--- src/rtl/load_store_unit.sv ---
// Load/store initiator for the data port of dual_port_mem_controller: one request at a time,
// word-aligned transactions with byte enables. Define LSU_TIMEOUT_EN to build the handshake watchdog.
module load_store_unit #(
    parameter int unsigned TIMEOUT_CYCLES = 16
) (
    input  logic        clk,
    input  logic        rst,
    input  logic        req_valid_in,
    output logic        req_ready_out,
    input  logic        req_is_store_in,
    input  logic [1:0]  req_size_in,
    input  logic        req_unsigned_in,
    input  logic [31:0] req_addr_in,
    input  logic [31:0] req_wdata_in,
    output logic        resp_valid_out,
    output logic [31:0] resp_rdata_out,
    output logic        resp_misaligned_out,
    output logic        resp_timeout_out,
    output logic [31:0] data_addr_out,
    output logic [31:0] data_wdata_out,
    output logic [3:0]  data_byte_en_out,
    output logic        data_read_en_out,
    output logic        data_write_en_out,
    output logic        data_valid_out,
    input  logic        data_ready_in,
    input  logic        data_rdata_valid_in,
    input  logic [31:0] data_rdata_in
);

    typedef enum logic [1:0] {
        S_IDLE  = 2'd0,
        S_REQ   = 2'd1,
        S_RDATA = 2'd2,
        S_RESP  = 2'd3
    } state_e;

    state_e      state_q, state_d;
    logic        ready_q;
    logic [31:0] addr_q;
    logic [1:0]  off_q;
    logic [1:0]  size_q;
    logic        uns_q;
    logic        store_q;
    logic [31:0] wdata_q;
    logic [3:0]  be_q;
    logic        data_valid_q, read_en_q, write_en_q;
    logic [3:0]  byte_en_q;
    logic        resp_valid_q, resp_mis_q, resp_to_q;
    logic [31:0] resp_rdata_q;

    logic        accept_s, misaligned_s, timeout_s, store_n_s;
    logic [3:0]  be_s, be_n_s;
    logic [31:0] wdata_s, resp_rdata_d;
    logic        resp_mis_d, resp_to_d;

    function automatic logic [31:0] load_extract(input logic [31:0] word, input logic [1:0] off,
                                                 input logic [1:0] size, input logic uns);
        logic [31:0] sh;
        logic [31:0] res;
        sh = word >> {off, 3'b000};
        case (size)
            2'd0:    res = uns ? {24'h000000, sh[7:0]} : {{24{sh[7]}}, sh[7:0]};
            2'd1:    res = uns ? {16'h0000, sh[15:0]} : {{16{sh[15]}}, sh[15:0]};
            default: res = word;
        endcase
        return res;
    endfunction

    // Decode the incoming request: lane enables, replicated write data, alignment.
    always_comb begin
        be_s         = 4'b1111;
        wdata_s      = req_wdata_in;
        misaligned_s = 1'b0;
        case (req_size_in)
            2'd0: begin
                be_s         = 4'b0001 << req_addr_in[1:0];
                wdata_s      = {4{req_wdata_in[7:0]}};
                misaligned_s = 1'b0;
            end
            2'd1: begin
                be_s         = 4'b0011 << req_addr_in[1:0];
                wdata_s      = {2{req_wdata_in[15:0]}};
                misaligned_s = req_addr_in[0];
            end
            default: begin
                be_s         = 4'b1111;
                wdata_s      = req_wdata_in;
                misaligned_s = (req_addr_in[1:0] != 2'b00);
            end
        endcase
    end

`ifdef LSU_TIMEOUT_EN
    localparam int unsigned CNT_W = (TIMEOUT_CYCLES > 1) ? $clog2(TIMEOUT_CYCLES) : 1;
    localparam logic [CNT_W-1:0] CNT_LAST = CNT_W'(TIMEOUT_CYCLES - 1);
    logic [CNT_W-1:0] cnt_q;

    // Watchdog: restarts on every accepted request, counts REQ and RDATA cycles.
    always_ff @(posedge clk) begin
        if (!rst) begin
            cnt_q <= {CNT_W{1'b0}};
        end else if (accept_s) begin
            cnt_q <= {CNT_W{1'b0}};
        end else if (state_q == S_REQ || state_q == S_RDATA) begin
            cnt_q <= cnt_q + CNT_W'(1);
        end else begin
            cnt_q <= cnt_q;
        end
    end

    assign timeout_s = (state_q == S_REQ || state_q == S_RDATA) && (cnt_q == CNT_LAST);
`else
    assign timeout_s = 1'b0;
`endif

    // Next-state logic and one-cycle response payload.
    always_comb begin
        state_d      = state_q;
        accept_s     = 1'b0;
        resp_rdata_d = 32'h0000_0000;
        resp_mis_d   = 1'b0;
        resp_to_d    = 1'b0;
        case (state_q)
            S_IDLE: begin
                if (ready_q && req_valid_in) begin
                    accept_s = 1'b1;
                    if (misaligned_s) begin
                        state_d    = S_RESP;
                        resp_mis_d = 1'b1;
                    end else begin
                        state_d = S_REQ;
                    end
                end else begin
                    state_d = S_IDLE;
                end
            end
            S_REQ: begin
                if (data_ready_in) begin
                    if (store_q) begin
                        state_d = S_RESP;
                    end else if (data_rdata_valid_in) begin
                        state_d      = S_RESP;
                        resp_rdata_d = load_extract(data_rdata_in, off_q, size_q, uns_q);
                    end else begin
                        state_d = S_RDATA;
                    end
                end else if (timeout_s) begin
                    state_d   = S_RESP;
                    resp_to_d = 1'b1;
                end else begin
                    state_d = S_REQ;
                end
            end
            S_RDATA: begin
                if (data_rdata_valid_in) begin
                    state_d      = S_RESP;
                    resp_rdata_d = load_extract(data_rdata_in, off_q, size_q, uns_q);
                end else if (timeout_s) begin
                    state_d   = S_RESP;
                    resp_to_d = 1'b1;
                end else begin
                    state_d = S_RDATA;
                end
            end
            S_RESP:  state_d = S_IDLE;
            default: state_d = S_IDLE;
        endcase
        if (accept_s) begin
            store_n_s = req_is_store_in;
            be_n_s    = be_s;
        end else begin
            store_n_s = store_q;
            be_n_s    = be_q;
        end
    end

    // State, request latch and registered port outputs.
    always_ff @(posedge clk) begin
        if (!rst) begin
            state_q      <= S_IDLE;
            ready_q      <= 1'b0;
            addr_q       <= 32'h0000_0000;
            off_q        <= 2'b00;
            size_q       <= 2'b00;
            uns_q        <= 1'b0;
            store_q      <= 1'b0;
            wdata_q      <= 32'h0000_0000;
            be_q         <= 4'b0000;
            data_valid_q <= 1'b0;
            read_en_q    <= 1'b0;
            write_en_q   <= 1'b0;
            byte_en_q    <= 4'b0000;
            resp_valid_q <= 1'b0;
            resp_rdata_q <= 32'h0000_0000;
            resp_mis_q   <= 1'b0;
            resp_to_q    <= 1'b0;
        end else begin
            state_q <= state_d;
            ready_q <= (state_d == S_IDLE);
            if (accept_s) begin
                addr_q  <= {req_addr_in[31:2], 2'b00};
                off_q   <= req_addr_in[1:0];
                size_q  <= req_size_in;
                uns_q   <= req_unsigned_in;
                store_q <= req_is_store_in;
                wdata_q <= wdata_s;
                be_q    <= be_s;
            end
            data_valid_q <= (state_d == S_REQ);
            read_en_q    <= (state_d == S_REQ) && !store_n_s;
            write_en_q   <= (state_d == S_REQ) && store_n_s;
            byte_en_q    <= (state_d == S_REQ) ? be_n_s : 4'b0000;
            resp_valid_q <= (state_d == S_RESP);
            resp_rdata_q <= resp_rdata_d;
            resp_mis_q   <= resp_mis_d;
            resp_to_q    <= resp_to_d;
        end
    end

    assign req_ready_out       = ready_q;
    assign resp_valid_out      = resp_valid_q;
    assign resp_rdata_out      = resp_rdata_q;
    assign resp_misaligned_out = resp_mis_q;
    assign resp_timeout_out    = resp_to_q;
    assign data_addr_out       = addr_q;
    assign data_wdata_out      = wdata_q;
    assign data_byte_en_out    = byte_en_q;
    assign data_read_en_out    = read_en_q;
    assign data_write_en_out   = write_en_q;
    assign data_valid_out      = data_valid_q;

endmodule

--- config.mk ---
export PLATFORM = asap7
export DESIGN_NAME = load_store_unit
export DESIGN_NICKNAME = d
export VERILOG_FILES = /design/src/rtl/load_store_unit.sv
export SDC_FILE = /design/constraint.sdc
export NUM_CORES = 1
export LEC_CHECK = 0
export BUFFER_PORTS_ARGS = -buffer_cell BUFx2_ASAP7_75t_R
export CORE_ASPECT_RATIO = 2
export CORE_MARGIN = 1
export CORE_UTILIZATION = 45
export CORNER = TC
export DETAILED_ROUTE_END_ITERATION = 16
export PLACE_DENSITY = 0.73
export SYNTH_ARGS = -nofsm -noshare
export SYNTH_HDL_FRONTEND = slang
export SYNTH_SLANG_ARGS = --single-unit
--- constraint.sdc ---
# times in ps, capacitances in fF
create_clock -name clk -period 280 [get_ports clk]
set_input_delay 28 -clock clk [delete_from_list [all_inputs] [get_ports clk]]
set_output_delay 28 -clock clk [all_outputs]
set_load 0.5 [all_outputs]
== Yosys cells after proc, flatten, opt, wreduce, memory -nomap -nowiden ==
Cells that the tools add are included.
Word-level totals
  bits in registers: 116
  bits in latches: 0
  bits in writable memories: 0
  ROM bits: 0
  memories kept: 0
Cells by class
  $add $sub $neg: 0
  $mul: 0
  divide/modulo/power cells: 0
  order comparisons: 0
  equal/unequal tests: 7
  shift-type cells: 3
  multiplexer cells: 21
  bitwise gates (word level): 0
  reductions and logical operators: 11
Operators with widths (number)
  $pmux 32 s2: 3
  $mux 32: 5
  $shr 32x5->16: 1
  $eq 2x1->1 const B: 4
  $logic_not 2->1: 4
  $pmux 2 s4: 1
  $pmux 4 s2: 1
  $eq 2x2->1 const B: 3
  $mux 1: 6
  $mux 2: 3
  $mux 4: 1
  $shl 1x2->4 const A: 1
  $shl 2x2->4 const A: 1
  $logic_and 1x1->1: 3
  $reduce_and 3->1: 1
  $pmux 1 s2: 1
  $reduce_and 2->1: 1
  $reduce_bool 2->1: 1
  $logic_not 1->1: 1

== Longest topological paths before layout ==
Gate-level depths: netlist of the first run.
  depth in word-level cells: 7
  mapped depth: 8
  depth with buffers taken out: 5

== Worst setup path after synthesis of the first run ==
No wires, ideal clock.
  path type: register to register
  from: register off_q[0]
  to: register resp_rdata_q[21] (netlist: resp_rdata_out[21])
  library setup time: 5.7 ps
  arrival: 252.7 ps
  slack: 21.6 ps
  stages on the path, launching flop included: 8
  buffers on the path: 2
  period minus slack after synthesis: 258.4 ps
  path through: DFFHQNx1 > INVx1 > AO21x1 > AO22x1 > OA211x2 > BUFx6f > BUFx12f > AO21x2
On the way
  longest elaborated chain between the ends: 7
  elaborated cells between the ends (all ways): 8
  those cells by class: shift (1); mux (7)
RTL lines
  start: declaration: RTL line 40  | logic [1:0] off_q;
  start signal: assignment: RTL line 202  | off_q <= req_addr_in[1:0];
  $shr 32x5->16 *: RTL line 60  | sh = word >> {off, 3'b000};
  $mux 32, on equally long branches: RTL line 63, 62
  $pmux 32 s2 *: RTL line 61  | case (size)
  $mux 32 *: RTL line 155  | if (data_rdata_valid_in) begin
  $mux 32: RTL line 139  | if (store_q) begin
  $mux 32: RTL line 138  | if (data_ready_in) begin
  $pmux 32 s2 *: RTL line 123  | case (state_q)
  end signal: assignment: RTL line 214  | resp_rdata_q <= resp_rdata_d;
  end: declaration: RTL line 49  | logic [31:0] resp_rdata_q;
Mark *: on every way between the ends. The rest lies on a longest branch, timed or not.
A chain may end at the register's enable or synchronous reset.

== Worst setup path after layout of the first run ==
  from: register off_q[0]
  to: register resp_rdata_q[12] (netlist: resp_rdata_out[12])
The elaborated chain is that of the path after synthesis.

==> impl_metrics.py, run 1 <==
metrics = {
    "outcome": {
        "status": "completed",
    },
    "yosys": {
        "synth_cell_types": 29,
        "yosys_warnings": 1,
        "synth_ff_type": "DFFHQNx1",
        "netlist_top_cells_area": "DFFHQNx1 44%, OA211x2 13%, INVx1 6.7%",
        "synth_top_area_share_pct": 44.1,
        "yosysMostFrequentCell": "INVx1",
        "synth_top_area_cell": "DFFHQNx1",
        "syn_area_sq_um": 76.7,
        "synth_top_cells_by_count": "117 x INVx1, 116 x DFFHQNx1, 88 x OA211x2, 58 x AO21x1, 57 x AND2x2",
        "syn_inst": 616,
        "synth-seq-cells": 116,
        "syn_area_per_cell_sq_um": 0.125,
        "ys_async_sr_fraction_pct": 0,
        "ys_seq_area_share_pct": 44.1,
    },
    "worst_setup_path": {
        "worst-setup-path-type": "flip-flop to flip-flop",
        "required_ps": 356,
        "worst_ep_arrival_time_ps": 345,
        "crit_fanout": 21,
        "slowest_delay_ps": 69,
        "start_kind": "flip-flop",
        "crit_chain": "INVx1, BUFx3, AO21x1, AO221x1, OA211x2, OA21x2",
        "slowest_stage": "DFFHQNx1",
        "rrSetupSlack_ps": 10,
        "worstSetupEndpointType": "flip-flop",
    },
    "sta": {
        "drv_slew": 0,
        "rsz0062_at_grt": "no",
        "finalSetupTns_ps": 0,
        "skew_ps": 4.70,
        "min_period_over_period_pct": 96.3,
        "tightest_slew_ps": 103,
        "whs_ps": 4.91,
        "finalHoldViolCount": 0,
        "slew_headroom_pct": 67.7,
        "setup_viol": 0,
        "fmax_mhz": 3710,
        "finalWorstPathRequiredPeriod_ps": 270,
    },
    "floorplan": {
        "die-area_sq_um": 230,
        "initial_core_util_pct": 45.5,
        "die_x_um": 11.2,
        "io_pins": 212,
        "die_h_um": 20.5,
        "placementRows": 68,
        "core_region_area_sq_um": 169,
    },
    "final_layout": {
        "antenna_cells": 0,
        "area_delta_synth_final_pct": 38.8,
        "layout.nets": 1020,
        "drive_gt1_share_pct": 62.6,
        "fin_cells": 1064,
    },
    "clock_network": {
        "cts_made_buffers": 17,
        "cts_buffer_depth": 2,
        "cts_sinks": 116,
        "post_cts_resized": 0,
        "cts_tree": "done",
        "cts_root_buf": "BUFx4",
        "insertion_delay_ps": 82,
        "h-tree-depth": 4,
        "clk_pin_slew_ps": 14,
    },
    "route": {
        "via_count": 6598,
        "vias_per_cell": 6.20,
        "drc": 0,
        "routedWlPerCell_um": 1.82,
        "drt_iter0_markers": 162,
        "drt-total-wl_mm": 1.93,
        "drt_first_pass_iters": 4,
        "ant_nets": 0,
    },
    "global_routing": {
        "grt_pass1_vias": 6394,
        "grt_use_m2_pct": 20.5,
        "grt_pass1_wl_mm": 2.98,
        "grt_usage_pct": 10.2,
        "top_usage_layer": "M2",
        "use_m4_pct": 5.45,
        "grtUsagem3_pct": 19.7,
        "grt_max_degree": 76,
        "grt_overflow": 0,
    },
    "run": {
        "drv_cap": 0,
    },
    "power": {
        "p_leak_nw": 104,
        "vdd_drop_max_v": 0.00525,
        "powerDensity_mw_per_mm2": 15900,
    },
    "placement": {
        "routabilityCongestion": 0.563,
        "place_inst": 932,
        "dp_hpwl_mm": 1.35,
        "io_buffers": 208,
    },
    "hold_path": {
        "hold_class": "primary input to flip-flop",
    },
}
## kinds of logic after synthesis
kind of cell    share of synthesized area, %
compound gates                          28.2
other cells                           0.0570
simple gates                            15.8
flops                                   44.1
buf+inv                                 11.9
## power breakdown
group | internal, W | total, W | leakage (nW) | switching [W]
sequential | 0.000613 | 0.000641 | 25.7 | 0.0000286
clock | 0.000385 | 0.000589 | 8.03 | 0.000204
combinational | 0.000261 | 0.000461 | 70.5 | 0.000200
total | 0.00126 | 0.00169 | 104 | 0.000432
## final cells by class
| type | instances | area, sq um |
|---|---|---|
| clock buffer | 28 | 5.28 |
| clock inverter | 4 | 0.292 |
| fill | 891 | 62.0 |
| inverter | 119 | 5.23 |
| multi-input combinational | 333 | 33.7 |
| sequential | 116 | 33.8 |
| tap | 136 | 3.97 |
| tie | 3 | 0.131 |
| timing repair buffer | 325 | 24.1 |
## worst paths after layout
kind | from | to | cells past startpoint
min reg2reg | be_q[0] | be_q[0] | 1
max reg2reg | off_q[0] | resp_rdata_out[12] | 6
max | off_q[0] | resp_rdata_out[12] | 6
min | req_wdata_in[1] | data_wdata_out[17] | 3
## worst max-delay path, delay by kind of cell (launching register included)
kind            cells  cell delay [ps]
flops               1               69
compound gates      4              119
buf+inv             2               70
## repair_timing
action	in CTS	in global routing
hold endpoints to repair	77	10
hold buffers	90	10
setup buffers	0	0
setup endpoints to repair	0	0
## layer usage
layer	routed length, um	part of all wire (%)	vias to the layer above
M6	0	0	0
M5	117	6.1	0
M1	-	-	2628
M7	0	0	-
M3	882	46	515
M4	269	14	124
M2	662	34	3331
## layout by cell type, fill, tap and decap left out, types with 10 or more instances in the layout
cell type  netlist  routed
DFFHQNx1       116     116
AND2x2          57      57
BUFx3            3      15
AO21x1          58      58
OR2x2           47      47
BUFx2           40     309
BUFx10           0      20
AO21x2          10      10
NAND2x1         15      15
OA21x2          18      18
INVx1          117     117
AO221x1         17      17
OA211x2         88      88
## sequential cells by signal (all words and copies together), names as in the netlist
| register | flops |
|---|---|
| be_q | 4 |
| data_addr_out | 30 |
| data_byte_en_out | 4 |
| data_read_en_out | 1 |
| data_valid_out | 1 |
| data_wdata_out | 32 |
| data_write_en_out | 1 |
| off_q | 2 |
| req_ready_out | 1 |
| resp_misaligned_out | 1 |
| resp_rdata_out | 32 |
| resp_valid_out | 1 |
| size_q | 2 |
| state_q | 2 |
| store_q | 1 |
| uns_q | 1 |
## stage by stage
step | power (W) | utilization, % | cell area (sq um) | setup WS, ps
global placement | 0.00109 | 55.6 | 93.7 | 23.7
detailed placement | 0.00109 | 55.6 | 93.7 | 20.8
finish | 0.00169 | 63.2 | 107 | 10.3
floorplan | 0.000970 | - | 76.8 | 21.6
global route | 0.00174 | 63.2 | 107 | 2.65
CTS | 0.00169 | 62.8 | 106 | 14.7
Power figures use the tool's default switching activity.
==> run 2, diff against run 1 <==
--- a/config.mk
+++ b/config.mk
@@ -12,6 +12,8 @@
 export CORNER = TC
 export DETAILED_ROUTE_END_ITERATION = 16
 export PLACE_DENSITY = 0.73
+export RECOVER_POWER = 100
+export SLEW_MARGIN = 30
 export SYNTH_ARGS = -nofsm -noshare
 export SYNTH_HDL_FRONTEND = slang
 export SYNTH_SLANG_ARGS = --single-unit
==> run 2 against run 1 <==
Combinational power hardly changed. Cell count stayed put. Flip-flop and latch count stayed put. Register-to-register slack hardly changed. Count of clock-buffer cells in the layout stayed put. Core utilization hardly changed. Die area stayed put. Highest routed layer unchanged.
==> impl_metrics.py, run 2 (same netlist as run 1, synthesis figures left out) <==
metrics = {
    "outcome": {
        "status": "completed",
    },
    "floorplan": {
        "die_x_um": 11.2,
        "io_pins": 212,
        "placementRows": 68,
        "die_h_um": 20.5,
        "initial_core_util_pct": 45.5,
        "core_region_area_sq_um": 169,
        "die-area_sq_um": 230,
    },
    "sta": {
        "finalSetupTns_ps": 0,
        "skew_ps": 4.72,
        "finalHoldViolCount": 0,
        "min_period_over_period_pct": 96.6,
        "whs_ps": 4.99,
        "setup_viol": 0,
        "setup_slack_ps": 9.56,
        "drv_slew": 0,
        "fmax_mhz": 3700,
        "tightest_slew_ps": 111,
        "finalWorstPathRequiredPeriod_ps": 270,
        "slew_headroom_pct": 65.2,
        "rsz0062_at_grt": "no",
    },
    "clock_network": {
        "cts_buffer_depth": 2,
        "cts_root_buf": "BUFx4",
        "cts_sinks": 116,
        "clk_pin_slew_ps": 14,
        "insertion_delay_ps": 82,
        "cts_made_buffers": 17,
        "h-tree-depth": 4,
        "post_cts_resized": 0,
        "cts_tree": "done",
    },
    "power": {
        "combPwrFrac_pct": 27.2,
        "cell_internal_pwr_w": 0.00126,
        "p_clk_share_pct": 34.8,
        "powerDensity_mw_per_mm2": 15900,
        "p_seq_share_pct": 38.0,
        "p_leak_nw": 104,
        "vdd_drop_max_v": 0.00524,
        "p_sw_share_pct": 25.6,
        "p_switching_w": 0.000432,
    },
    "route": {
        "wl_m3_um": 880,
        "routedWlPerCell_um": 1.82,
        "drt_first_pass_iters": 4,
        "drc": 0,
        "ant_nets": 0,
        "drt-total-wl_mm": 1.93,
        "via_count": 6617,
        "vias_per_cell": 6.22,
        "drt-m2-wl_um": 651,
        "top_layer": "M5",
        "m4_length_um": 279,
        "drt_iter0_markers": 194,
    },
    "worst_setup_path": {
        "required_ps": 356,
        "worst-setup-path-type": "flip-flop to flip-flop",
        "slowest_stage": "DFFHQNx1",
        "cp.depth": 6,
        "slowest_delay_ps": 69,
        "crit_buf_inv": 2,
        "worst_ep_arrival_time_ps": 346,
        "regToRegEndpoint": "resp_rdata_out[12]",
        "critPathTopFamily": "compound AO/OA/AOI/OAI gates",
        "worstReg2RegStart": "off_q[0]",
        "crit_chain": "INVx1, BUFx3, AO21x1, AO221x1, OA211x2, OA21x2",
        "worstSetupEndpointType": "flip-flop",
        "crit_path_end": "resp_rdata_out[12]",
        "crit_fanout": 21,
        "start_kind": "flip-flop",
        "rrSetupSlack_ps": 10,
        "reg2reg_depth": 6,
        "cp-startpoint": "off_q[0]",
    },
    "final_layout": {
        "area_delta_synth_final_pct": 38.8,
        "layout_common_cells": "312 x BUFx2, 117 x INVx1, 116 x DFFHQNx1",
        "drive_gt1_share_pct": 62.6,
        "final_common_cell": "BUFx2",
        "layout.nets": 1020,
        "antenna_cells": 0,
        "fillers": 893,
    },
    "global_routing": {
        "grt_overflow": 0,
        "grt_usage_pct": 10.2,
        "grt_max_degree": 76,
        "grt_pass1_wl_mm": 2.98,
        "grt_pass1_vias": 6394,
    },
    "placement": {
        "dp_hpwl_mm": 1.35,
        "place_ws_ps": 20.8,
        "io_buffers": 208,
        "routabilityCongestion": 0.563,
    },
    "run": {
        "drv_cap": 0,
    },
    "hold_path": {
        "hold_class": "primary input to flip-flop",
    },
}
==> run 2: cell types whose count changed in the layout (fill, tap and decap cells not counted) <==
cell   previous run  this run
BUFx3            15        12
BUFx2           309       312
==> run 2: power by group through the flow <==
stage	sequential (W)	clock (W)	combinational (W)
floorplan	0.000651	0	0.000320
global route	0.000644	0.000611	0.000483
CTS	0.000641	0.000595	0.000458
detailed placement	0.000656	0	0.000435
global placement	0.000655	0	0.000433
finish	0.000642	0.000589	0.000460
==> run 2: metal layers <==
metal	global-route usage (%)	up-vias
M6	0	0
M2	20.5	3334
M3	19.7	519
M1	-	2628
M7	0	-
M5	4.45	0
M4	5.45	136
==> run 2: timing repair <==
action,in CTS,in global routing
hold buffers,90,10
hold endpoints to repair,77,10
setup buffers,0,0
==> run 2: worst min path at each step <==
stage	from	slack, ps	end	depth (start not counted)
finish	req_wdata_in[1]	5	data_wdata_out[17]	3
global route	req_wdata_in[24]	0.01	data_wdata_out[24]	3
CTS	req_wdata_in[6]	0.3	data_wdata_out[22]	3
detailed placement	data_rdata_in[20]	57	resp_rdata_out[20]	2
global placement	data_rdata_in[20]	56	resp_rdata_out[20]	2
floorplan	data_rdata_in[16]	36	resp_rdata_out[16]	1
==> run 2: final cells by class <==
type / count / area [sq um] / area share (%)
Sequential cell: 116 / 33.8 / 31.8
Multi-Input combinational cell: 333 / 33.7 / 31.7
Timing Repair Buffer: 325 / 24.0 / 22.6
Clock buffer: 28 / 5.28 / 4.96
Inverter: 119 / 5.23 / 4.92
Tap cell: 136 / 3.97 / 3.72
Clock inverter: 4 / 0.292 / 0.274
Tie cell: 3 / 0.131 / 0.123
==> run 2: worst min-delay path, delay by kind of cell <==
family / cells / cell delay, ps
buffers and inverters: 1 / 19
AOI/OAI and AO/OA: 2 / 51
==> run 2: through the flow <==
step                std cells  instance area, sq um  total power (W)  utilization, %
finish                   1064                   106          0.00169            63.2
global route             1064                   106          0.00174            63.2
CTS                      1054                   106          0.00169            62.8
detailed placement        932                  93.7          0.00109            55.6
global placement          932                  93.7          0.00109            55.6
floorplan                 618                  76.8         0.000970               -
==> run 3, diff against run 2 <==
--- a/config.mk
+++ b/config.mk
@@ -5,13 +5,12 @@
 export SDC_FILE = /design/constraint.sdc
 export NUM_CORES = 1
 export LEC_CHECK = 0
-export BUFFER_PORTS_ARGS = -buffer_cell BUFx2_ASAP7_75t_R
 export CORE_ASPECT_RATIO = 2
 export CORE_MARGIN = 1
 export CORE_UTILIZATION = 45
 export CORNER = TC
 export DETAILED_ROUTE_END_ITERATION = 16
-export PLACE_DENSITY = 0.73
+export DONT_BUFFER_PORTS = 1
 export RECOVER_POWER = 100
 export SLEW_MARGIN = 30
 export SYNTH_ARGS = -nofsm -noshare
==> run 3 against run 2 <==
Worst hold slack worse by 1.5 ps. Register-to-register slack worse by 5 ps. Via count down 5.1%. Wire length up 2.7%. Clock power up 9.7%. Flip-flop and latch count unchanged. Design area down 4.6%. Die area unchanged.
==> impl_metrics.py, run 3 (same netlist as run 1, synthesis figures left out) <==
metrics = {
    "global_routing": {
        "grt_overflow": 0,
        "grt_pass1_wl_mm": 2.79,
        "grt_usage_pct": 9.72,
        "grt_max_degree": 76,
        "grt_pass1_vias": 5622,
    },
    "placement": {
        "io_buffers": 0,
        "dp_hpwl_mm": 1.25,
        "routabilityCongestion": 0.594,
        "post_dp_cell_area_sq_um": 78.3,
        "place_ws_ps": 18.3,
    },
    "power": {
        "p_leak_nw": 99.0,
        "powerDensity_mw_per_mm2": 16900,
        "vdd_drop_max_v": 0.00543,
    },
    "route": {
        "drc": 0,
        "drt_first_pass_iters": 4,
        "ant_nets": 0,
        "drt_iter0_markers": 131,
        "drt-m2-wl_um": 664,
        "vias_per_cell": 6.40,
        "m4_length_um": 265,
        "via_count": 6282,
        "drt-total-wl_mm": 1.99,
        "routedWlPerCell_um": 2.02,
        "wl_m3_um": 890,
    },
    "final_layout": {
        "drive_gt1_share_pct": 58.9,
        "antenna_cells": 0,
        "final_common_cell": "BUFx2",
        "area_delta_synth_final_pct": 32.4,
        "layout.nets": 937,
        "finalInstanceArea_sq_um": 102,
        "layout_common_cells": "224 x BUFx2, 117 x INVx1, 116 x DFFHQNx1",
    },
    "clock_network": {
        "clk_pin_slew_ps": 15,
        "cts_root_buf": "BUFx4",
        "cts_sinks": 116,
        "h-tree-depth": 4,
        "cts_tree": "done",
        "cts_buffer_depth": 2,
        "insertion_delay_ps": 83,
        "cts_made_buffers": 17,
    },
    "sta": {
        "skew_ps": 5.39,
        "drv_slew": 0,
        "finalHoldViolCount": 0,
        "min_period_over_period_pct": 98.2,
        "setup_slack_ps": 4.93,
        "finalWorstPathRequiredPeriod_ps": 275,
        "slew_headroom_pct": 64.5,
        "fmax_mhz": 3640,
        "whs_ps": 3.45,
        "setup_viol": 0,
        "tightest_slew_ps": 113,
    },
    "floorplan": {
        "initial_core_util_pct": 45.5,
        "die-area_sq_um": 230,
        "die_h_um": 20.5,
        "placementRows": 68,
        "io_pins": 212,
        "die_x_um": 11.2,
        "core_region_area_sq_um": 169,
    },
    "hold_path": {
        "hold_class": "primary input to flip-flop",
    },
    "worst_setup_path": {
        "worstSetupEndpointType": "flip-flop",
        "required_ps": 348,
        "worst-setup-path-type": "flip-flop to flip-flop",
        "start_kind": "flip-flop",
        "worst_ep_arrival_time_ps": 343,
        "crit_fanout": 43,
    },
    "outcome": {
        "status": "completed",
    },
    "run": {
        "drv_cap": 0,
    },
}
==> run 3: layer usage <==
metal	part of all wire, %	vias to the layer above	track usage [%]
M7	0	-	0
M5	8.3	0	5.01
M1	-	2462	-
M6	0	0	0
M4	13	161	5.30
M3	45	518	17.9
M2	33	3141	20.0
==> run 3: final cells by class <==
| type | instances | area [sq um] |
|---|---|---|
| Tap cell | 136 | 3.97 |
| Timing Repair Buffer | 242 | 18.5 |
| Multi-Input combinational cell | 333 | 33.7 |
| Tie cell | 3 | 0.131 |
| Fill cell | 882 | 67.0 |
| Clock inverter | 7 | 0.569 |
| Inverter | 119 | 5.23 |
| Clock buffer | 25 | 5.57 |
| Sequential cell | 116 | 33.8 |
==> run 3: stage by stage <==
step / std cells / TNS (ps) / power [W] / util, %
finish: 981 / 0 / 0.00172 / 60.3
global route: 981 / -9.46 / 0.00176 / 60.3
CTS: 904 / 0 / 0.00169 / 56.6
detailed placement: 721 / 0 / 0.000995 / 46.5
global placement: 721 / 0 / 0.000994 / 46.5
floorplan: 618 / 0 / 0.000970 / -
==> run 3: power breakdown <==
| group | total [W] | switching [W] | leakage, nW | internal [W] |
|---|---|---|---|---|
| clock network | 0.000646 | 0.000217 | 9.11 | 0.000430 |
| registers | 0.000640 | 0.0000276 | 25.7 | 0.000612 |
| logic | 0.000429 | 0.000189 | 64.2 | 0.000240 |
==> run 3: critical path, stage by stage (launching register included) <==
cell and delay, ps:
DFFHQNx1 65, BUFx3 26, AND3x1 36, BUFx4f 51, NAND2x1 24, OAI21x1 12
BUFx2 23, AND2x2 19
==> run 3: path summary, 6_finish.rpt <==
check / from / to / slack [ps] / depth (start not counted)
worst max register to register: state_q[1] / store_q / 5 / 7
worst min-delay path: data_rdata_in[16] / resp_rdata_out[16] / 3 / 4
worst max-delay path: state_q[1] / store_q / 5 / 7
worst min register to register: be_q[0] / be_q[0] / 61 / 1
==> run 3: timing repair <==
action | 4_1_cts | 5_1_grt
setup buffers | 0 | 2
setup endpoints to repair | 0 | 27
hold buffers | 151 | 72
resized for setup | 0 | 4
hold endpoints to repair | 116 | 39
